The PDK used here is IHP SG13G2 with a modified .lib file: the timing, capacitance and power values were changed, while the .lef, .gds and wire RC files are unchanged. All results below are for the modified .lib, and differ from what the original PDK gives.

**src/rtl/median_pkg.sv**
```systemverilog
//------------------------------------------------------------------------------
// median_pkg : shared states, window geometry and slot offsets for the
//              3x3 median window sequencer.
// Rev 1.0
//------------------------------------------------------------------------------
`default_nettype none

package median_pkg;

  typedef enum logic [2:0] {
    IDLE     = 3'd0,
    FETCH    = 3'd1,
    DRAIN    = 3'd2,
    HANDOFF  = 3'd3,
    WAIT_RES = 3'd4,
    WRITE    = 3'd5,
    ADVANCE  = 3'd6,
    DONE     = 3'd7
  } state_t;

  localparam int         WIN_SLOTS   = 9;
  localparam logic [3:0] SLOT_CENTRE = 4'd4;
  localparam logic [3:0] SLOT_LAST   = 4'd8;

  // Slot k sits at (dy, dx) = (k/3 - 1, k%3 - 1) around the centre pixel.
  function automatic logic signed [1:0] slot_dy(input logic [3:0] k);
    case (k)
      4'd0, 4'd1, 4'd2: return -2'sd1;
      4'd3, 4'd4, 4'd5: return 2'sd0;
      default:          return 2'sd1;
    endcase
  endfunction

  function automatic logic signed [1:0] slot_dx(input logic [3:0] k);
    case (k)
      4'd0, 4'd3, 4'd6: return -2'sd1;
      4'd1, 4'd4, 4'd7: return 2'sd0;
      default:          return 2'sd1;
    endcase
  endfunction

endpackage

`default_nettype wire

```
**src/rtl/median_win_addr_gen.sv**
```systemverilog
//------------------------------------------------------------------------------
// median_win_addr_gen : clamps a window slot's neighbour coordinates to the
//                       image and forms its linear memory address.
// Rev 1.0
//------------------------------------------------------------------------------
`default_nettype none

module median_win_addr_gen
  import median_pkg::*;
#(
  parameter int IMG_W  = 64,
  parameter int IMG_H  = 64,
  parameter int ADDR_W = 12,
  parameter int ROW_W  = 6,
  parameter int COL_W  = 6
) (
  input  logic [ROW_W-1:0]  row,
  input  logic [COL_W-1:0]  col,
  input  logic [3:0]        slot,
  output logic [ADDR_W-1:0] addr
);

  // Two extra bits: sign, plus headroom for row+1 when the height is a power of two.
  localparam int YW = ROW_W + 2;
  localparam int XW = COL_W + 2;
  localparam logic signed [YW-1:0] Y_MAX = YW'(IMG_H - 1);
  localparam logic signed [XW-1:0] X_MAX = XW'(IMG_W - 1);

  logic signed [1:0]    dy;
  logic signed [1:0]    dx;
  logic signed [YW-1:0] yy;
  logic signed [XW-1:0] xx;
  logic [ROW_W-1:0]     yc;
  logic [COL_W-1:0]     xc;

  always_comb begin
    dy = slot_dy(slot);
    dx = slot_dx(slot);
    yy = $signed({2'b00, row}) + $signed({{ROW_W{dy[1]}}, dy});
    xx = $signed({2'b00, col}) + $signed({{COL_W{dx[1]}}, dx});

    if (yy < 0)          yc = '0;
    else if (yy > Y_MAX) yc = ROW_W'(IMG_H - 1);
    else                 yc = yy[ROW_W-1:0];

    if (xx < 0)          xc = '0;
    else if (xx > X_MAX) xc = COL_W'(IMG_W - 1);
    else                 xc = xx[COL_W-1:0];

    addr = ADDR_W'(int'(yc) * IMG_W + int'(xc));
  end

endmodule

`default_nettype wire

```
**src/rtl/median_window_sched.sv**
```systemverilog
//------------------------------------------------------------------------------
// median_window_sched : walks an image pixel by pixel, gathers each clamped
//                       3x3 window, hands it to the median core, writes result.
// Rev 1.0
//------------------------------------------------------------------------------
`default_nettype none

module median_window_sched
  import median_pkg::*;
#(
  parameter int IMG_W  = 64,
  parameter int IMG_H  = 64,
  parameter int PIX_W  = 8,
  parameter int ADDR_W = 12,
  parameter int RD_LAT = 1
) (
  input  logic                   clk,
  input  logic                   rst,
  input  logic                   start,
  output logic                   busy,
  output logic                   done,
  output logic                   rd_en,
  output logic [ADDR_W-1:0]      rd_addr,
  input  logic [PIX_W-1:0]       rd_data,
  output logic [9*PIX_W-1:0]     win_data,
  output logic                   win_valid,
  input  logic                   win_ready,
  input  logic                   res_valid,
  input  logic [PIX_W-1:0]       res_data,
  output logic                   wr_en,
  output logic [ADDR_W-1:0]      wr_addr,
  output logic [PIX_W-1:0]       wr_data
);

  localparam int ROW_W = $clog2(IMG_H);
  localparam int COL_W = $clog2(IMG_W);
  localparam logic [ROW_W-1:0] ROW_LAST  = ROW_W'(IMG_H - 1);
  localparam logic [COL_W-1:0] COL_LAST  = COL_W'(IMG_W - 1);
  localparam logic [3:0]       DRAIN_END = 4'(RD_LAT - 1);

  state_t             state;
  state_t             next_state;
  logic [ROW_W-1:0]   row;
  logic [COL_W-1:0]   col;
  logic [3:0]         slot;
  logic [PIX_W-1:0]   win [WIN_SLOTS];
  logic [PIX_W-1:0]   result;
  logic [RD_LAT-1:0]  vld_sr;
  logic [3:0]         tag_sr [RD_LAT];
  logic [ADDR_W-1:0]  rd_addr_calc;
  logic [ADDR_W-1:0]  wr_addr_calc;
  logic               last_pixel;

  assign last_pixel = (row == ROW_LAST) && (col == COL_LAST);

  median_win_addr_gen #(
    .IMG_W (IMG_W), .IMG_H (IMG_H), .ADDR_W (ADDR_W), .ROW_W (ROW_W), .COL_W (COL_W)
  ) u_rd_addr (
    .row (row), .col (col), .slot (slot), .addr (rd_addr_calc)
  );

  // Centre slot has zero offset, so this yields row*IMG_W+col.
  median_win_addr_gen #(
    .IMG_W (IMG_W), .IMG_H (IMG_H), .ADDR_W (ADDR_W), .ROW_W (ROW_W), .COL_W (COL_W)
  ) u_wr_addr (
    .row (row), .col (col), .slot (SLOT_CENTRE), .addr (wr_addr_calc)
  );

  always_ff @(posedge clk) begin
    if (!rst) begin
      state  <= IDLE;
      row    <= '0;
      col    <= '0;
      slot   <= '0;
      result <= '0;
      vld_sr <= '0;
      for (int i = 0; i < RD_LAT; i++) tag_sr[i] <= '0;
      for (int k = 0; k < WIN_SLOTS; k++) win[k] <= '0;
    end else begin
      state <= next_state;

      // Each read's slot index travels alongside its valid bit until the data lands.
      vld_sr[0] <= rd_en;
      tag_sr[0] <= slot;
      for (int i = 1; i < RD_LAT; i++) begin
        vld_sr[i] <= vld_sr[i-1];
        tag_sr[i] <= tag_sr[i-1];
      end
      if (vld_sr[RD_LAT-1]) win[tag_sr[RD_LAT-1]] <= rd_data;

      case (state)
        IDLE: begin
          slot <= '0;
          if (start) begin
            row <= '0;
            col <= '0;
          end
        end
        FETCH:    slot <= (slot == SLOT_LAST) ? 4'd0 : slot + 4'd1;
        DRAIN:    slot <= (slot == DRAIN_END) ? 4'd0 : slot + 4'd1;
        WAIT_RES: if (res_valid) result <= res_data;
        ADVANCE: begin
          if (!last_pixel) begin
            if (col == COL_LAST) begin
              col <= '0;
              row <= row + 1'b1;
            end else begin
              col <= col + 1'b1;
            end
          end
        end
        DONE: begin
          row <= '0;
          col <= '0;
        end
        default: ;
      endcase
    end
  end

  always_comb begin
    next_state = state;
    rd_en      = 1'b0;
    win_valid  = 1'b0;
    wr_en      = 1'b0;
    done       = 1'b0;
    case (state)
      IDLE:     if (start) next_state = FETCH;
      FETCH: begin
        rd_en = 1'b1;
        if (slot == SLOT_LAST) next_state = DRAIN;
      end
      DRAIN:    if (slot == DRAIN_END) next_state = HANDOFF;
      HANDOFF: begin
        win_valid = 1'b1;
        if (win_ready) next_state = WAIT_RES;
      end
      WAIT_RES: if (res_valid) next_state = WRITE;
      WRITE: begin
        wr_en      = 1'b1;
        next_state = ADVANCE;
      end
      ADVANCE:  next_state = last_pixel ? DONE : FETCH;
      DONE: begin
        done       = 1'b1;
        next_state = IDLE;
      end
      default:  next_state = IDLE;
    endcase
  end

  assign busy    = (state != IDLE);
  assign rd_addr = rd_en ? rd_addr_calc : '0;
  assign wr_addr = wr_en ? wr_addr_calc : '0;
  assign wr_data = wr_en ? result : '0;

  for (genvar k = 0; k < WIN_SLOTS; k++) begin : g_pack
    assign win_data[k*PIX_W +: PIX_W] = win[k];
  end

endmodule

`default_nettype wire

```
**config.mk**
```make
export PLATFORM = ihp-sg13g2
export DESIGN_NAME = median_window_sched
export DESIGN_NICKNAME = d
export VERILOG_FILES = /design/src/rtl/median_pkg.sv /design/src/rtl/median_win_addr_gen.sv /design/src/rtl/median_window_sched.sv
export SDC_FILE = /design/constraint.sdc
export NUM_CORES = 1
export LEC_CHECK = 0
export BUFFER_PORTS_ARGS = -buffer_cell sg13g2_buf_2
export CAP_MARGIN = 20
export CORE_UTILIZATION = 55
export CTS_BUF_LIST = sg13g2_buf_4 sg13g2_buf_8 sg13g2_buf_16
export CTS_CLUSTER_DIAMETER = 60
export DETAILED_ROUTE_END_ITERATION = 12
export GPL_TIMING_DRIVEN = 0
export LIB_FILES = /design/modified/sg13g2_stdcell_typ_1p20V_25C.lib
export PLACE_DENSITY_LB_ADDON = 0.2
export RECOVER_POWER = 25
export SETUP_SLACK_MARGIN = 0.15
export SLEW_MARGIN = 20
export SYNTH_ARGS = -nofsm -noshare
export SYNTH_HDL_FRONTEND = slang
export SYNTH_SLANG_ARGS = --single-unit
```
**constraint.sdc**
```tcl
create_clock -name clk -period 1.75 [get_ports clk]
set_input_delay 0 -clock clk [delete_from_list [all_inputs] [get_ports clk]]
set_output_delay 0 -clock clk [all_outputs]
set_load 0.01 [all_outputs]
```
**ihp-sg13g2_excerpts/config.mk**
```make
# Excerpt of ihp-sg13g2/config.mk
# The design's config.mk overrides what is set with ?=.
export DONT_USE_CELLS += \
sg13g2_lgcp_1 \
sg13g2_sighold \
sg13g2_slgcp_1 \
sg13g2_dfrbp_2
export IO_PLACER_V ?= Metal2
export IO_PLACER_H ?= Metal3
export CORE_MARGIN ?= 17.5
export PLACE_DENSITY ?= 0.65
export MIN_ROUTING_LAYER    ?= Metal2
export MAX_ROUTING_LAYER    ?= Metal5
```
**ihp-sg13g2_excerpts/tech.lef**
```lef
# Excerpt of ihp-sg13g2/lef/sg13g2_tech.lef
LAYER Metal1
  TYPE ROUTING ;
  DIRECTION HORIZONTAL ;
  PITCH 0.42 ;
  WIDTH 0.16 ;
END Metal1
LAYER Metal2
  TYPE ROUTING ;
  DIRECTION VERTICAL ;
  PITCH 0.48 ;
  WIDTH 0.20 ;
END Metal2
LAYER Metal3
  TYPE ROUTING ;
  DIRECTION HORIZONTAL ;
  PITCH 0.42 ;
  WIDTH 0.20 ;
END Metal3
LAYER Metal4
  TYPE ROUTING ;
  DIRECTION VERTICAL ;
  PITCH 0.48 ;
  WIDTH 0.20 ;
END Metal4
LAYER Metal5
  TYPE ROUTING ;
  DIRECTION HORIZONTAL ;
  PITCH 0.42 ;
  WIDTH 0.20 ;
END Metal5
# Excerpt of ihp-sg13g2/lef/sg13g2_stdcell.lef
SITE CoreSite
  CLASS CORE ;
  SIZE 0.48 BY 3.78 ;
END CoreSite
```
**ihp-sg13g2_excerpts/setRC.tcl**
```tcl
# Excerpt of ihp-sg13g2/setRC.tcl
# Resistance in kohm and capacitance in pF, per um of wire. Final timing uses extracted values instead.
set_layer_rc -layer Metal2 -resistance 2.53519E-03 -capacitance 1.69121E-04
set_layer_rc -layer Metal3 -resistance 1.54329E-03 -capacitance 1.82832E-04
set_layer_rc -layer Metal4 -resistance 6.31424E-04 -capacitance 1.66454E-04
set_layer_rc -layer Metal5 -resistance 6.84051E-04 -capacitance 8.57431E-05
set_wire_rc -signal -resistance 2.07259E-03 -capacitance 1.73072E-04
set_wire_rc -clock -resistance 2.48603E-03 -capacitance 1.44812E-04
```
**ihp-sg13g2_excerpts/modified/cells.lib**
```liberty
/* modified .lib (not the original values) */
/* An excerpt, not the whole library; the values are the modified ones that the flow read. It holds,
   for a selection of cell families, the type with the most total area after synthesis (run 1). It
   also covers part of the worst setup path after layout (run 1). Some of that path's arcs have
   their delay table, with only the index points near the path's slews and loads. Where several
   tables fit an arc's edges, the slowest sets its delay; tables that set no delay on this path are
   left out. Further tables are examples, with their first few index points only. Everything else is
   left out. */
/* /design/modified/sg13g2_stdcell_typ_1p20V_25C.lib (modified) */
library (sg13g2_stdcell_typ_1p20V_25C) {
  delay_model : table_lookup;
  capacitive_load_unit (1,pf);
  leakage_power_unit : "1pW";
  time_unit : "1ns";
  voltage_unit : "1V";
  input_threshold_pct_fall : 50;
  input_threshold_pct_rise : 50;
  nom_voltage : 1.2;
  output_threshold_pct_fall : 50;
  output_threshold_pct_rise : 50;
  slew_lower_threshold_pct_fall : 20;
  slew_lower_threshold_pct_rise : 20;
  slew_upper_threshold_pct_fall : 80;
  slew_upper_threshold_pct_rise : 80;
  power_lut_template (POWER_7x7ds1) {
    variable_1 : input_transition_time;
    variable_2 : total_output_net_capacitance;
  }
  lu_table_template (TIMING_DELAY_7x7ds1) {
    variable_1 : input_net_transition;
    variable_2 : total_output_net_capacitance;
  }
  power_lut_template (passive_POWER_7x1ds1) {
    variable_1 : input_transition_time;
  }
  cell (sg13g2_a21oi_1) {
    area : 9.072;
    cell_leakage_power : 135.083;
    pin (Y) {
      direction : "output";
      function : "!((A1*A2)+B1)";
    }
    pin (A1) {
      direction : "input";
      capacitance : 0.0044606;
    }
    pin (A2) {
      direction : "input";
      capacitance : 0.00451325;
    }
    pin (B1) {
      direction : "input";
      capacitance : 0.00425987;
    }
  }
  cell (sg13g2_a221oi_1) {
    area : 14.5152;
    pin (Y) {
      direction : "output";
      function : "!((A1*A2)+(B1*B2)+C1)";
      timing () {
        related_pin : "A1";
        timing_sense : negative_unate;
        timing_type : combinational;
        when : "(A2 * B1 * !B2 * !C1)";
        cell_rise (TIMING_DELAY_7x7ds1) {
          index_1 ("0.0186, 0.0966");
          index_2 ("0.001, 0.0234");
          values ( \
            "0.144167, 0.414923", \
            "0.182435, 0.45603" \
          );
        }
      }
    }
    pin (A1) {
      direction : "input";
      capacitance : 0.00439049;
    }
    pin (A2) {
      direction : "input";
      capacitance : 0.00444366;
    }
    pin (B1) {
      direction : "input";
      capacitance : 0.0043283;
    }
    pin (B2) {
      direction : "input";
      capacitance : 0.00447047;
    }
    pin (C1) {
      direction : "input";
      capacitance : 0.00422673;
    }
  }
  cell (sg13g2_and2_1) {
    area : 9.072;
    cell_leakage_power : 112.84;
    pin (X) {
      direction : "output";
      function : "(A*B)";
      timing () {
        related_pin : "A";
        timing_sense : positive_unate;
        timing_type : combinational;
        cell_rise (TIMING_DELAY_7x7ds1) {
          index_1 ("0.0186, 0.0966, 0.174");
          index_2 ("0.001, 0.0234, 0.039");
          values ( \
            "0.0669605, 0.136433, 0.180573", \
            "0.0994721, 0.169927, 0.213991", \
            "0.120807, 0.192097, 0.236388" \
          );
        }
      }
    }
    pin (A) {
      direction : "input";
      capacitance : 0.00244086;
    }
    pin (B) {
      direction : "input";
      capacitance : 0.00243468;
    }
  }
  cell (sg13g2_buf_1) {
    area : 7.2576;
    cell_leakage_power : 83.8409;
    pin (X) {
      direction : "output";
      function : "A";
    }
    pin (A) {
      direction : "input";
      capacitance : 0.00325928;
    }
  }
  cell (sg13g2_buf_2) {
    area : 9.072;
    pin (X) {
      direction : "output";
      function : "A";
      timing () {
        related_pin : "A";
        timing_sense : positive_unate;
        timing_type : combinational;
        cell_rise (TIMING_DELAY_7x7ds1) {
          index_1 ("0.0186, 0.0966, 0.174, 0.3294, 0.6408");
          index_2 ("0.001, 0.0468, 0.078");
          values ( \
            "0.0510222, 0.114844, 0.15467", \
            "0.0850926, 0.149898, 0.18968", \
            "0.107137, 0.17329, 0.213134", \
            "0.139041, 0.209042, 0.248237", \
            "0.182853, 0.261852, 0.300635" \
          );
        }
      }
    }
    pin (A) {
      direction : "input";
      capacitance : 0.00377173;
    }
  }
  cell (sg13g2_dfrbpq_1) {
    area : 48.9888;
    cell_leakage_power : 464.57;
    pin (Q) {
      direction : "output";
      function : "IQ";
    }
    pin (CLK) {
      direction : "input";
      capacitance : 0.00310204;
      internal_power () {
        rise_power (passive_POWER_7x1ds1) {
          index_1 ("0.0186, 0.0966");
          values ( \
            "0.0104945, 0.0101275" \
          );
        }
      }
    }
    pin (D) {
      direction : "input";
      capacitance : 0.00158997;
    }
    pin (RESET_B) {
      direction : "input";
      capacitance : 0.00569706;
    }
    ff (IQ,IQN) {
      clear : "RESET_B'";
      clocked_on : "CLK";
      next_state : "D";
    }
  }
  cell (sg13g2_dfrbpq_2) {
    area : 50.8032;
    pin (Q) {
      direction : "output";
      function : "IQ";
      timing () {
        related_pin : "CLK";
        timing_sense : non_unate;
        timing_type : rising_edge;
        cell_fall (TIMING_DELAY_7x7ds1) {
          index_1 ("0.0186, 0.0966");
          index_2 ("0.001, 0.0468");
          values ( \
            "0.195151, 0.268128", \
            "0.239116, 0.312009" \
          );
        }
      }
    }
    pin (CLK) {
      direction : "input";
      capacitance : 0.00311255;
    }
    pin (D) {
      direction : "input";
      capacitance : 0.00159407;
    }
    pin (RESET_B) {
      direction : "input";
      capacitance : 0.00574641;
    }
    ff (IQ,IQN) {
      clear : "RESET_B'";
      clocked_on : "CLK";
      next_state : "D";
    }
  }
  cell (sg13g2_inv_1) {
    area : 5.4432;
    cell_leakage_power : 68.0435;
    pin (Y) {
      direction : "output";
      function : "!(A)";
      timing () {
        related_pin : "A";
        timing_sense : negative_unate;
        timing_type : combinational;
        cell_rise (TIMING_DELAY_7x7ds1) {
          index_1 ("0.0186, 0.0966, 0.174");
          index_2 ("0.001, 0.0234");
          values ( \
            "0.0248833, 0.102725", \
            "0.0481984, 0.154129", \
            "0.0598458, 0.194846" \
          );
        }
      }
    }
    pin (A) {
      direction : "input";
      capacitance : 0.00410045;
    }
  }
  cell (sg13g2_mux2_1) {
    area : 18.144;
    cell_leakage_power : 204.461;
    pin (X) {
      direction : "output";
      function : "(!S*A0)+(S*A1)";
    }
    pin (A0) {
      direction : "input";
      capacitance : 0.00300299;
    }
    pin (A1) {
      direction : "input";
      capacitance : 0.00311538;
    }
    pin (S) {
      direction : "input";
      capacitance : 0.00545433;
    }
  }
  cell (sg13g2_mux4_1) {
    area : 38.1024;
    pin (X) {
      direction : "output";
      function : "(A0*(!S0*!S1))+(A1*(S0*!S1))+(A2*(!S0*S1))+(A3*(S0*S1))";
      timing () {
        related_pin : "A2";
        timing_sense : positive_unate;
        timing_type : combinational;
        cell_fall (TIMING_DELAY_7x7ds1) {
          index_1 ("0.0186, 0.0966");
          index_2 ("0.001, 0.0234, 0.039");
          values ( \
            "0.198764, 0.293592, 0.339906", \
            "0.23614, 0.33098, 0.377812" \
          );
        }
      }
    }
    pin (A0) {
      direction : "input";
      capacitance : 0.00300499;
    }
    pin (A1) {
      direction : "input";
      capacitance : 0.00298052;
    }
    pin (A2) {
      direction : "input";
      capacitance : 0.00300353;
    }
    pin (A3) {
      direction : "input";
      capacitance : 0.00307023;
    }
    pin (S0) {
      direction : "input";
      capacitance : 0.00890868;
    }
    pin (S1) {
      direction : "input";
      capacitance : 0.00541949;
    }
  }
  cell (sg13g2_nand2_1) {
    area : 7.2576;
    cell_leakage_power : 64.9965;
    pin (Y) {
      direction : "output";
      function : "!(A*B)";
      internal_power () {
        related_pin : "B";
        rise_power (POWER_7x7ds1) {
          index_1 ("0.0186, 0.0966");
          index_2 ("0.001, 0.0234, 0.039");
          values ( \
            "0.00209078, 0.00224892, 0.00222247", \
            "0.00192727, 0.00210301, 0.00210858" \
          );
        }
      }
    }
    pin (A) {
      direction : "input";
      capacitance : 0.00323224;
    }
    pin (B) {
      direction : "input";
      capacitance : 0.00333549;
    }
  }
  cell (sg13g2_nand2_2) {
    area : 10.8864;
    pin (Y) {
      direction : "output";
      function : "!(A*B)";
      timing () {
        related_pin : "B";
        timing_sense : negative_unate;
        timing_type : combinational;
        cell_fall (TIMING_DELAY_7x7ds1) {
          index_1 ("0.0186, 0.0966");
          index_2 ("0.001, 0.0468");
          values ( \
            "0.0442725, 0.175804", \
            "0.0757093, 0.224602" \
          );
        }
      }
    }
    pin (A) {
      direction : "input";
      capacitance : 0.00626261;
    }
    pin (B) {
      direction : "input";
      capacitance : 0.00639871;
    }
  }
  cell (sg13g2_nor2_1) {
    area : 7.2576;
    cell_leakage_power : 86.2404;
    pin (Y) {
      direction : "output";
      function : "!(A+B)";
      timing () {
        related_pin : "B";
        timing_sense : negative_unate;
        timing_type : combinational;
        cell_rise (TIMING_DELAY_7x7ds1) {
          index_1 ("0.0186, 0.0966, 0.174");
          index_2 ("0.001, 0.0234");
          values ( \
            "0.0389881, 0.184672", \
            "0.0641501, 0.223507", \
            "0.0777416, 0.260094" \
          );
        }
      }
    }
    pin (A) {
      direction : "input";
      capacitance : 0.0040137;
    }
    pin (B) {
      direction : "input";
      capacitance : 0.00385316;
    }
  }
  cell (sg13g2_o21ai_1) {
    area : 9.072;
    cell_leakage_power : 215.288;
    pin (Y) {
      direction : "output";
      function : "!((A1+A2)*B1)";
      timing () {
        related_pin : "A1";
        timing_sense : negative_unate;
        timing_type : combinational;
        cell_rise (TIMING_DELAY_7x7ds1) {
          index_1 ("0.0186, 0.0966, 0.174");
          index_2 ("0.001, 0.0234, 0.039");
          values ( \
            "0.0882308, 0.295188, 0.436899", \
            "0.12586, 0.337962, 0.480047", \
            "0.150327, 0.37457, 0.517175" \
          );
        }
      }
      internal_power () {
        related_pin : "B1";
        rise_power (POWER_7x7ds1) {
          index_1 ("0.0186, 0.0966");
          index_2 ("0.001, 0.0234, 0.039");
          values ( \
            "0.00176066, 0.00229458, 0.00228666", \
            "0.00160122, 0.0020492, 0.00208971" \
          );
        }
      }
    }
    pin (A1) {
      direction : "input";
      capacitance : 0.00364127;
    }
    pin (A2) {
      direction : "input";
      capacitance : 0.00360785;
    }
    pin (B1) {
      direction : "input";
      capacitance : 0.0034664;
    }
  }
  cell (sg13g2_or2_1) {
    area : 9.072;
    cell_leakage_power : 171.194;
    pin (X) {
      direction : "output";
      function : "(A+B)";
      timing () {
        related_pin : "A";
        timing_sense : positive_unate;
        timing_type : combinational;
        cell_rise (TIMING_DELAY_7x7ds1) {
          index_1 ("0.0186, 0.0966, 0.174");
          index_2 ("0.001, 0.0234, 0.039");
          values ( \
            "0.0428387, 0.0929792, 0.125988", \
            "0.0710831, 0.121621, 0.154671", \
            "0.0892977, 0.140497, 0.173515" \
          );
        }
      }
    }
    pin (A) {
      direction : "input";
      capacitance : 0.00286375;
    }
    pin (B) {
      direction : "input";
      capacitance : 0.00266466;
    }
  }
  cell (sg13g2_tiehi) {
    area : 7.2576;
    cell_leakage_power : 51.0982;
    pin (L_HI) {
      direction : "output";
      function : "1";
    }
  }
  cell (sg13g2_xnor2_1) {
    area : 14.5152;
    cell_leakage_power : 181.133;
    pin (Y) {
      direction : "output";
      function : "!(A^B)";
      timing () {
        related_pin : "A";
        timing_sense : non_unate;
        timing_type : combinational;
        cell_rise (TIMING_DELAY_7x7ds1) {
          index_1 ("0.0186, 0.0966, 0.174");
          index_2 ("0.001, 0.0234, 0.039");
          values ( \
            "0.0489565, 0.167773, 0.248712", \
            "0.073744, 0.196725, 0.277991", \
            "0.0891425, 0.22173, 0.303699" \
          );
        }
      }
    }
    pin (A) {
      direction : "input";
      capacitance : 0.00826403;
    }
    pin (B) {
      direction : "input";
      capacitance : 0.00747982;
    }
  }
}
```
# results with the modified .lib
The excerpt's cells in the synthesized netlist (run 1)
{ "synth_cell_usage": {"columns": ["lib_cell", "n", "area_um2"], "rows": [
  ["dfrbpq_1", 104, 5094.8],
  ["nand2_1", 165, 1197.5],
  ["o21ai_1", 99, 898.1],
  ["and2_1", 34, 308.4],
  ["buf_1", 39, 283.0],
  ["nor2_1", 35, 254.0],
  ["a21oi_1", 26, 235.9],
  ["mux2_1", 11, 199.6],
  ["xnor2_1", 7, 101.6],
  ["inv_1", 17, 92.5],
  ["buf_2", 7, 63.5],
  ["a221oi_1", 4, 58.1],
  ["or2_1", 5, 45.4],
  ["nand2_2", 4, 43.5],
  ["mux4_1", 1, 38.1],
  ["tiehi", 1, 7.3],
  ["other types (21)", 96, 1132.0],
  ["total", 655, 10053.4]
]} }

Worst setup path after layout (run 1), arc by arc
With extracted wires. A load is pins plus wire; the timer also models wire resistance, so a delay can differ from the table's value at that load.
{ "layout_launch": {"kind": "flip-flop to output port", "launch_clk_at_ns": 0.5059} }
{ "layout_arcs": {"columns": ["lib_cell", "pins", "edges", "input_wire_delay_ns", "in_slew_ns", "fanout", "output_load_pF", "cell_delay_ns", "t_out_ns"], "rows": [
  ["dfrbpq_2", "CLK to Q", "rise to fall", 0.0000, 0.0378, 2, 0.0201, 0.2362, 0.7422],
  ["buf_1", "A to X", "fall to fall", 0.0003, 0.0508, 1, 0.0061, 0.0718, 0.8143],
  ["buf_2", "A to X", "fall to fall", 0.0000, 0.0264, 2, 0.0123, 0.0726, 0.8870],
  ["nand2b_1", "A_N to Y", "fall to fall", 0.0001, 0.0284, 1, 0.0074, 0.1244, 1.0115],
  ["a221oi_1", "A1 to Y", "fall to rise", 0.0001, 0.0734, 1, 0.0085, 0.2622, 1.2737],
  ["buf_2", "A to X", "rise to rise", 0.0001, 0.2310, 6, 0.0459, 0.1840, 1.4578],
  ["nand2_2", "B to Y", "rise to fall", 0.0017, 0.0957, 2, 0.0123, 0.1119, 1.5714],
  ["mux4_1", "A2 to X", "fall to fall", 0.0001, 0.0860, 1, 0.0052, 0.2490, 1.8205],
  ["nor2_1", "B to Y", "fall to rise", 0.0000, 0.0536, 1, 0.0043, 0.0725, 1.8930],
  ["buf_2", "A to X", "rise to rise", 0.0000, 0.0728, 1, 0.0132, 0.0919, 1.9849]
]} }
{ "layout_capture": {"arrival_ns": 1.9851, "t_required_ns": 1.7500, "slack_ns": -0.2351} }

# results with the modified .lib
==> flow_summary_export.csv, run 1 <==
group,metric,value,unit
outcome,run_status,"complete, but fails checks",
outcome,violations,"max-fanout violations, negative setup slack",
routing,drt_pass1_iterations,5,
placed_design,io_buffers,120,
cts,tritoncts,"built",
cts,htree_levels,4,
placed_design,place_congestion,0.5176,
setup_path,path_delay_family,"buffers and inverters",
setup_path,r2r_start,"col[4]",
logic_synthesis,synth_compound_gate_area_share,12.92,%
finish,final_util,80.36,%
finish,antenna_cells,0,
placed_design,dpl.cell_count,922,
setup_path,critical_path_buf_inv_count,4,
global_routing,grt_max_degree,17,
setup_path,cp_max_fo,6,
die,start_util,56.34,%
routing,final_antenna_net_count,0,
global_routing,first_global_vias,5624,
setup_path,reg2reg_depth,11,
logic_synthesis,yosysSeqAreaShare,50.68,%
cts,cts-root-buf,"buf_4",
pwr,vdd_drop_max,0.02137,V
worst_hold_path,min_path_cells,4,
sta,finalSetupViolCount,12,
logic_synthesis,ys_types,37,
pwr,swShare,22.89,%
pwr,clkPwrFrac,36.6,%
setup_path,arrival,1990,ps
setup_path,end_kind,"output port",
setup_path,path_common_cell,"buf_2",
run,cap_violations,0,
die,die_h,170.2,µm
logic_synthesis,synth_top_area_share,50.68,%
sta,finClkSkew,10.26,ps
setup_path,critPathKind,"reg2out",
routing,vias,6071,
sta,min_period,1985,ps
setup_path,critical_path.startpoint,"slot[2]",
logic_synthesis,synth_area_leader_cell,"dfrbpq_1",
logic_synthesis,yosys.area_share.simple,26.06,%
sta,drv_fanout,1,
logic_synthesis,muxShareOfSynthArea,2.364,%
die,die_area,28970,µm²
routing,wl,26720,µm
pwr,p_int,0.005212,W
setup_path,rrSetupSlack,30,ps
logic_synthesis,syn_inst,655,
global_routing,antenna_found_initial,0,
cts,cts_sinks,104,
logic_synthesis,synthTopCellsByArea,"dfrbpq_1 51%, nand2_1 12%, o21ai_1 8.9%",
finish,stdcell_count,1047,
logic_synthesis,syn_area_per_cell,15.35,µm²
setup_path,crit_end,"rd_addr[4]",
global_routing,grt_pass1_wl,38330,µm
finish,synthToLayoutAreaGrowth,42.63,%
setup_path,cp_slowest_cell,"a221oi_1",
global_routing,grt-ovfl-total,0,
sta,rsz0062_at_grt,"true",
sta,worst_pin_slew,409.6,ps
die,die_x,170.2,µm
logic_synthesis,synth_xor_area_share,2.021,%
die,core,17840,µm²
placed_design,dpl.hpwl,17730,µm
sta,whs,101.6,ps
sta,slew_headroom,83.66,%
logic_synthesis,yosysWarnings,1,
setup_path,cpPeakStageDelay,260,ps
cts,clk_latency,510,ps
global_routing,grtUsageTotal,11.68,%
setup_path,worstPathRequired,1750,ps
routing,viasPerCell,5.798,
pwr,p_sw,0.001547,W
setup_path,path_depth,9,
pwr,power_frac_seq,47.3,%
sta,slew_viol_final,0,
routing,drtIter0Drc,542,
sta,fin_crit_sh,113.4,%
setup_path,crit_chain,"buf_1 -> buf_2 -> nand2b_1 -> a221oi_1 -> buf_2 -> nand2_2 -> mux4_1 -> nor2_1 -> buf_2",
worst_hold_path,hp-class,"in2reg",
die,tap_cells,0,
sta,timing.final.ws_setup,-235.1,ps
finish,nets,1062,
pwr,leakagePower,297.4,nW
die,num_rows,35,
sta,final-hold-violation-count,0,
setup_path,r2r_end,"row[5]",
placed_design,placed_area,12210,µm²
finish,design_area,14340,µm²
logic_synthesis,synth_comb_area_leader,"simple AND/OR/NAND/NOR gates",
cts,clockBufferDepth,2,
routing,wl_per_cell,25.52,µm
pwr,combPwrFrac,16.1,%
die,io_pins,130,
logic_synthesis,synth_area,10050,µm²
sta,max_freq,0.5038,GHz
cts,path_clk_slew,40,ps
finish,layout_commonest_cell,"buf_1",
finish,mostFrequentLayoutCells,"173 x buf_1, 159 x nand2_1, 104 x tiehi",
pwr,powerDensity,471.3,nW/µm²
logic_synthesis,yosys_register_bits,104,
routing,drcViolationCount,0,
finish,final_layout_size_suffix_gt1_share,20.06,%
setup_path,critPathLaunchType,"flip-flop",
cts,cts_made_buffers,17,
logic_synthesis,synth-main-ff-cell,"dfrbpq_1",
## state kept, by name, summed over array words and instances (netlist names)
register  count
result        8
vld_sr        1
tag_sr        4
state         3
col           6
win          72
slot          4
row           6
## power by group through the flow
stage	clock network [W]	registers [W]	logic [W]
finish	0.00247	0.00320	0.00109
global route	0.00259	0.00320	0.00117
CTS	0.00249	0.00319	0.000944
detailed placement	0	0.00323	0.000800
global placement	0	0.00323	0.000744
floorplan	0	0.00323	0.000563
## layout make-up
type | instances | area [µm²]
flip-flops and latches | 104 | 5111
multi-input cells | 480 | 4565
fillers | 707 | 3505
repair buffers | 264 | 2459
tie cells | 104 | 754.8
clock buffers | 17 | 740.3
plain buffers | 52 | 560.7
inverters | 18 | 105.2
clock inverters | 8 | 43.55
## worst reg2reg max path, stage by stage (launching register included)
cell and delay [ps]:
dfrbpq_2 230, buf_8 80, buf_16 60, nand4_1 160, buf_2 130, buf_2 80, buf_2 80, nor2_2 80
and2_1 140, o21ai_1 160, o21ai_1 210, nor2b_2 170
## timing repair
action | CTS | global route
setup buffers | 46 | 35
resized for setup | 51 | 49
pin swaps | 40 | 37
hold buffers | 19 | 0
setup endpoints to repair | 55 | 77
endpoints found under the hold margin | 76 | 0
## logic make-up (layout without fill, tap and decap cells)
family                    count (synthesis)  after routing
buffers and inverters                    70            359
xor gates and xnor gates                 14             14
AOI/OAI and AO/OA                       138            138
DFF                                     104            104
muxes                                    12             12
and+or+nand+nor                         316            316
other                                     1            104
## Yosys cell counts (2+ instances only)
master / count
a21o_1: 5
a21oi_1: 26
a221oi_1: 4
a22oi_1: 4
and2_1: 34
and3_1: 4
buf_1: 39
buf_2: 7
buf_4: 2
buf_8: 3
dfrbpq_1: 104
inv_1: 17
mux2_1: 11
nand2_1: 165
nand2_2: 4
nand2b_1: 2
nand3_1: 12
nand4_1: 4
nor2_1: 35
nor2_2: 4
nor2b_1: 12
nor3_1: 18
nor3_2: 5
nor4_1: 3
o21ai_1: 99
or2_1: 5
or2_2: 3
or3_1: 3
xnor2_1: 7
xor2_1: 7
## layer usage
metal   track usage (%)  up-vias  routed length, µm
Metal5                0        -                  0
Metal4           0.8805        0               2433
Metal3            15.38      363               9878
Metal2            32.55     2789              14410
Metal1                -     2919                  -
## worst min path at each step
stage	start	to	slack, ps
CTS	rd_data[5]	win[0][5]	70
finish	rd_data[4]	win[0][4]	100
detailed placement	rd_data[5]	win[0][5]	270
global route	rd_data[4]	win[0][4]	90
floorplan	res_valid	state[2]	190
global placement	win[8][7]	win_data[71]	270
## per-stage QoR
stage	TNS, ps	power [W]	setup WS (ps)
2_1_floorplan	0	0.003789	289.0
3_3_place_gp	0	0.003969	19.12
3_5_place_dp	-1768	0.004029	-217.8
4_1_cts	-1129	0.006631	-170.0
5_1_grt	-3331	0.006958	-356.0
6_report	-2080	0.006759	-235.1
No activity file was read; power rests on OpenSTA's default activity.
==> run 2: changes to the inputs <==
--- a/config.mk
+++ b/config.mk
@@ -6,10 +6,10 @@
 export NUM_CORES = 1
 export LEC_CHECK = 0
 export BUFFER_PORTS_ARGS = -buffer_cell sg13g2_buf_2
-export CAP_MARGIN = 20
+export CAP_MARGIN = 40
 export CORE_UTILIZATION = 55
 export CTS_BUF_LIST = sg13g2_buf_4 sg13g2_buf_8 sg13g2_buf_16
-export CTS_CLUSTER_DIAMETER = 60
+export CTS_CLUSTER_DIAMETER = 200
 export DETAILED_ROUTE_END_ITERATION = 12
 export GPL_TIMING_DRIVEN = 0
 export LIB_FILES = /design/modified/sg13g2_stdcell_typ_1p20V_25C.lib
==> constraint.sdc (replaced) <==
create_clock -name clk -period 2 [get_ports clk]
set_input_delay 0 -clock clk [delete_from_list [all_inputs] [get_ports clk]]
set_output_delay 0 -clock clk [all_outputs]
set_load 0.01 [all_outputs]
# results with the modified .lib
==> flow_summary_export.csv, run 2 (synthesized netlist as in run 1, its figures left out) <==
group,metric,value,unit
finish,final_layout_size_suffix_gt1_share,16.91,%
sta,drv_fanout,1,
run,cap_violations,0,
sta,min_period,1960,ps
setup_path,end_kind,"output port",
sta,slew_headroom,83.17,%
sta,finalSetupViolCount,0,
global_routing,grtUsageTotal,11.44,%
finish,mostFrequentLayoutCells,"161 x nand2_1, 160 x buf_1, 104 x tiehi",
outcome,violations,"max-fanout violations",
routing,drcViolationCount,0,
sta,final-hold-violation-count,0,
pwr,powerDensity,420.4,nW/µm²
cts,cts_made_buffers,17,
routing,drt_pass1_iterations,5,
die,die_h,170.2,µm
die,io_pins,130,
placed_design,dpl.hpwl,17730,µm
finish,nets,1032,
global_routing,antenna_found_initial,0,
finish,design_area,13860,µm²
worst_hold_path,hp-class,"in2reg",
finish,reg_top3,"win: 72 flops, result: 8 flops",
finish,layout_commonest_cell,"nand2_1",
sta,slew_viol_final,0,
finish,antenna_cells,0,
sta,finClkSkew,11.09,ps
sta,rsz0062_at_grt,"true",
cts,cts_sinks,104,
global_routing,grt_max_degree,17,
placed_design,place_congestion,0.5176,
finish,synthToLayoutAreaGrowth,37.88,%
cts,htree_levels,4,
routing,final_antenna_net_count,0,
finish,final_util,77.68,%
setup_path,cp_max_fo,6,
routing,wl,25060,µm
finish,largest_reg_flops,72,
die,tap_cells,0,
die,core,17840,µm²
pwr,vdd_drop_max,0.004632,V
cts,cts-root-buf,"buf_4",
finish,stdcell_count,1017,
cts,tritoncts,"built",
global_routing,grt-ovfl-total,0,
routing,vias,5788,
die,die_area,28970,µm²
setup_path,worstPathRequired,2000,ps
sta,fin_crit_sh,97.98,%
die,start_util,56.34,%
cts,clockBufferDepth,2,
sta,worst_pin_slew,421.9,ps
routing,viasPerCell,5.691,
sta,max_freq,0.5103,GHz
placed_design,dpl.cell_count,922,
die,die_x,170.2,µm
setup_path,arrival,1960,ps
pwr,leakagePower,314.4,nW
cts,clk_latency,510,ps
setup_path,critPathLaunchType,"flip-flop",
cts,path_clk_slew,40,ps
sta,fin_setup_tns,0,ps
routing,drtIter0Drc,436,
die,num_rows,35,
finish,largest-register,"win",
routing,wl_per_cell,24.64,µm
global_routing,grt_pass1_wl,37540,µm
placed_design,io_buffers,120,
outcome,run_status,"complete, but fails checks",
finish,fillers,750,
setup_path,critPathKind,"reg2out",
global_routing,first_global_vias,5494,
placed_design,placed_area,12210,µm²
-- run 2: cell count changes in the layout (fill, tap and decap cells not counted), moves of 6 or more --
| cell | previous run | this run |
|---|---|---|
| buf_1 | 173 | 160 |
| buf_2 | 103 | 96 |
| buf_8 | 10 | 4 |
| dfrbpq_1 | 95 | 101 |
| dfrbpq_2 | 9 | 3 |
-- run 2: worst paths after layout --
check                             endpoint       start  slack [ps]  cells past startpoint
worst min register to register   win[4][5]   win[4][5]         380                      2
worst max-delay path            rd_addr[4]     slot[2]          40                      8
worst max register to register      row[5]      col[4]         250                     10
worst min-delay path             win[0][4]  rd_data[4]         100                      4
-- run 2: layout make-up --
cell class              count  area (µm²)  share of cell area, %
plain buffers              52       506.2                  3.652
clock buffers              17       740.3                  5.340
clock inverters             8       43.55                 0.3141
inverters                  18       99.79                 0.7199
multi-input cells         480        4492                  32.41
flip-flops and latches    104        5100                  36.79
tie cells                 104       754.8                  5.445
repair buffers            234        2125                  15.33
-- run 2: through the flow --
step	hold slack [ps]	worst slack, ps	power [W]
6_report	96.83	40.36	0.005828
5_1_grt	91.40	-79.54	0.006000
4_1_cts	73.14	80.03	0.005766
3_5_place_dp	270.5	32.23	0.003525
3_3_place_gp	271.6	269.1	0.003473
2_1_floorplan	186.5	539.0	0.003315
-- run 2: timing repair --
item	in CTS	in global routing
setup endpoints to repair	17	35
setup buffers	27	24
hold buffers	19	0
gates cloned	0	0
pin swaps	24	26
resized for setup	29	20
endpoints found under the hold margin	75	0
-- run 2: report_power, final --
part	internal (W)	total, W	switching (W)
sequential	0.00276	0.00279	0.0000369
combinational	0.000358	0.000871	0.000513
clock	0.00140	0.00216	0.000761
-- run 2: routing by layer --
| layer | share of wire [%] | wire length (µm) | vias up | GRT usage [%] |
|---|---|---|---|---|
| Metal4 | 8.0 | 2002 | 8 | 0.6289 |
| Metal1 | - | - | 2858 | - |
| Metal3 | 38 | 9536 | 310 | 15.04 |
| Metal5 | 0.096 | 24 | - | 0 |
| Metal2 | 54 | 13500 | 2612 | 32.14 |
-- run 2: worst max-delay path, stage by stage, from the launching register on --
cell and delay (ps):
dfrbpq_2 240, buf_1 90, nand2b_1 150, a221oi_1 280
buf_2 180, nand2_2 110, mux4_1 250, nor2_1 70
buf_2 90
==> run 3: changes to the inputs <==
--- a/config.mk
+++ b/config.mk
@@ -7,7 +7,7 @@
 export LEC_CHECK = 0
 export BUFFER_PORTS_ARGS = -buffer_cell sg13g2_buf_2
 export CAP_MARGIN = 40
-export CORE_UTILIZATION = 55
+export CORE_UTILIZATION = 60
 export CTS_BUF_LIST = sg13g2_buf_4 sg13g2_buf_8 sg13g2_buf_16
 export CTS_CLUSTER_DIAMETER = 200
 export DETAILED_ROUTE_END_ITERATION = 12
==> constraint.sdc (replaced) <==
create_clock -name clk -period 2.5 [get_ports clk]
set_input_delay 0 -clock clk [delete_from_list [all_inputs] [get_ports clk]]
set_output_delay 0 -clock clk [all_outputs]
set_load 0.01 [all_outputs]
# results with the modified .lib
==> flow_summary_export.csv, run 3 (synthesized netlist as in run 1, its figures left out) <==
group,metric,value,unit
sta,fin_setup_tns,0,ps
setup_path,critPathLaunchType,"flip-flop",
global_routing,grt_pass1_wl,37550,µm
sta,max_freq,0.4430,GHz
placed_design,io_buffers,120,
die,die_area,27040,µm²
setup_path,worstPathRequired,2500,ps
global_routing,antenna_found_initial,0,
global_routing,use_metal4,1.082,%
placed_design,dpl.hpwl,18120,µm
global_routing,grtUsagemetal2,33.83,%
global_routing,grt_util_metal3,16.17,%
worst_hold_path,hp-class,"in2reg",
sta,finClkSkew,13.14,ps
routing,viasPerCell,5.761,
setup_path,path_delay_family,"buffers and inverters",
finish,synthToLayoutAreaGrowth,31.85,%
sta,whs,85.83,ps
sta,rsz0062_at_grt,"true",
finish,antenna_cells,0,
cts,cts-root-buf,"buf_4",
setup_path,end_kind,"output port",
setup_path,arrival,2260,ps
cts,path_clk_slew,40,ps
global_routing,grt_max_degree,17,
finish,largest_reg_flops,72,
die,core,16110,µm²
placed_design,place_congestion,0.5108,
die,tap_cells,0,
setup_path,critical_path_buf_inv_count,4,
setup_path,cp_max_fo,8,
sta,drv_fanout,1,
die,io_pins,130,
die,start_util,62.42,%
routing,drtIter0Drc,441,
routing,drcViolationCount,0,
setup_path,crit_chain,"buf_8 -> buf_1 -> nor2b_1 -> a22oi_1 -> buf_1 -> or2_1 -> mux2_1 -> o21ai_1 -> o21ai_1 -> buf_2",
die,die_x,164.4,µm
global_routing,grt-ovfl-total,0,
setup_path,cp_slowest_cell,"dfrbpq_1",
cts,clk_latency,520,ps
cts,cts_made_buffers,17,
sta,worst_pin_slew,460.0,ps
pwr,powerDensity,344.7,nW/µm²
die,num_rows,33,
global_routing,first_global_vias,5485,
finish,multi_input_area,4367,µm²
routing,final_antenna_net_count,0,
cts,clockBufferDepth,2,
die,die_h,164.4,µm
run,cap_violations,0,
outcome,violations,"max-fanout violations",
cts,htree_levels,4,
routing,wl_per_cell,25.08,µm
sta,finalSetupViolCount,0,
routing,wl,24360,µm
sta,min_period,2257,ps
finish,largest-register,"win",
pwr,vdd_drop_max,0.005181,V
cts,cts_sinks,104,
finish,seq_area,5095,µm²
finish,final_layout_size_suffix_gt1_share,12.36,%
global_routing,grtUsageTotal,12.24,%
pwr,leakagePower,249.8,nW
finish,nets,986,
routing,vias,5594,
outcome,run_status,"complete, but fails checks",
sta,fin_crit_sh,90.29,%
setup_path,cpPeakStageDelay,250,ps
cts,tritoncts,"built",
routing,drt_pass1_iterations,5,
finish,layout_commonest_cell,"nand2_1",
finish,reg_top3,"win: 72 flops, result: 8 flops",
sta,slew_viol_final,0,
setup_path,critPathKind,"reg2out",
global_routing,top_usage_layer,"Metal2",
sta,final-hold-violation-count,0,
finish,mostFrequentLayoutCells,"165 x nand2_1, 138 x buf_1, 104 x dfrbpq_1, 104 x tiehi, 99 x o21ai_1",
finish,fillers,615,
sta,slew_headroom,81.65,%
==> run 3: worst paths after layout <==
kind	start	to	slack, ps	cells after the start
worst max-delay path	slot[1]	rd_addr[3]	240	10
worst min-delay path	rd_data[3]	win[8][3]	90	4
worst max register to register	col[4]	row[4]	420	8
worst min register to register	win[2][7]	win[2][7]	380	2
==> run 3: tightest hold or removal path, stage by stage <==
cell and delay [ps]:
dlygate4sd3_1 330, buf_1 90, nand2_1 60, o21ai_1 70
==> run 3: per-stage QoR <==
stage                     utilization [%]  power (W)  area [µm²]  setup slack [ps]  cells
after floorplan                         -   0.002652       10800              1039    758
after global routing                82.30   0.004701       13260             122.9    971
after CTS                           82.74   0.004572       13330             274.2    969
final                               82.30   0.004569       13260             242.6    971
after global placement              73.82   0.002774       11890             764.0    878
after detailed placement            75.80   0.002820       12210             533.7    922
==> run 3: area by class of cell <==
type                            count  share of cell area (%)
Clock inverter                      8                  0.3285
Clock buffer                       17                   5.584
Buffer                             52                   3.709
Sequential cell                   104                   38.43
Tie cell                          104                   5.694
Timing Repair Buffer              188                   12.55
Multi-Input combinational cell    480                   32.95
Inverter                           18                  0.7528
==> run 3: layer usage <==
| metal | routed length, µm | part of all wire, % | vias up |
|---|---|---|---|
| Metal1 | - | - | 2771 |
| Metal2 | 13360 | 55 | 2557 |
| Metal3 | 9288 | 38 | 264 |
| Metal4 | 1707 | 7.0 | 2 |
| Metal5 | 4 | 0.016 | - |
==> run 3: report_power, final <==
part	switching (W)	total (W)	internal [W]
logic	0.000371	0.000607	0.000236
registers	0.0000305	0.00224	0.00221
clock network	0.000603	0.00173	0.00112
total	0.00100	0.00457	0.00356
==> run 3: what timing repair did <==
item / CTS / global route
hold buffers: 19 / 0
hold endpoints to repair: 72 / 0
resized for setup: 0 / 1
pin swaps: 2 / 2
setup buffers: 3 / 2
setup endpoints to repair: 5 / 6
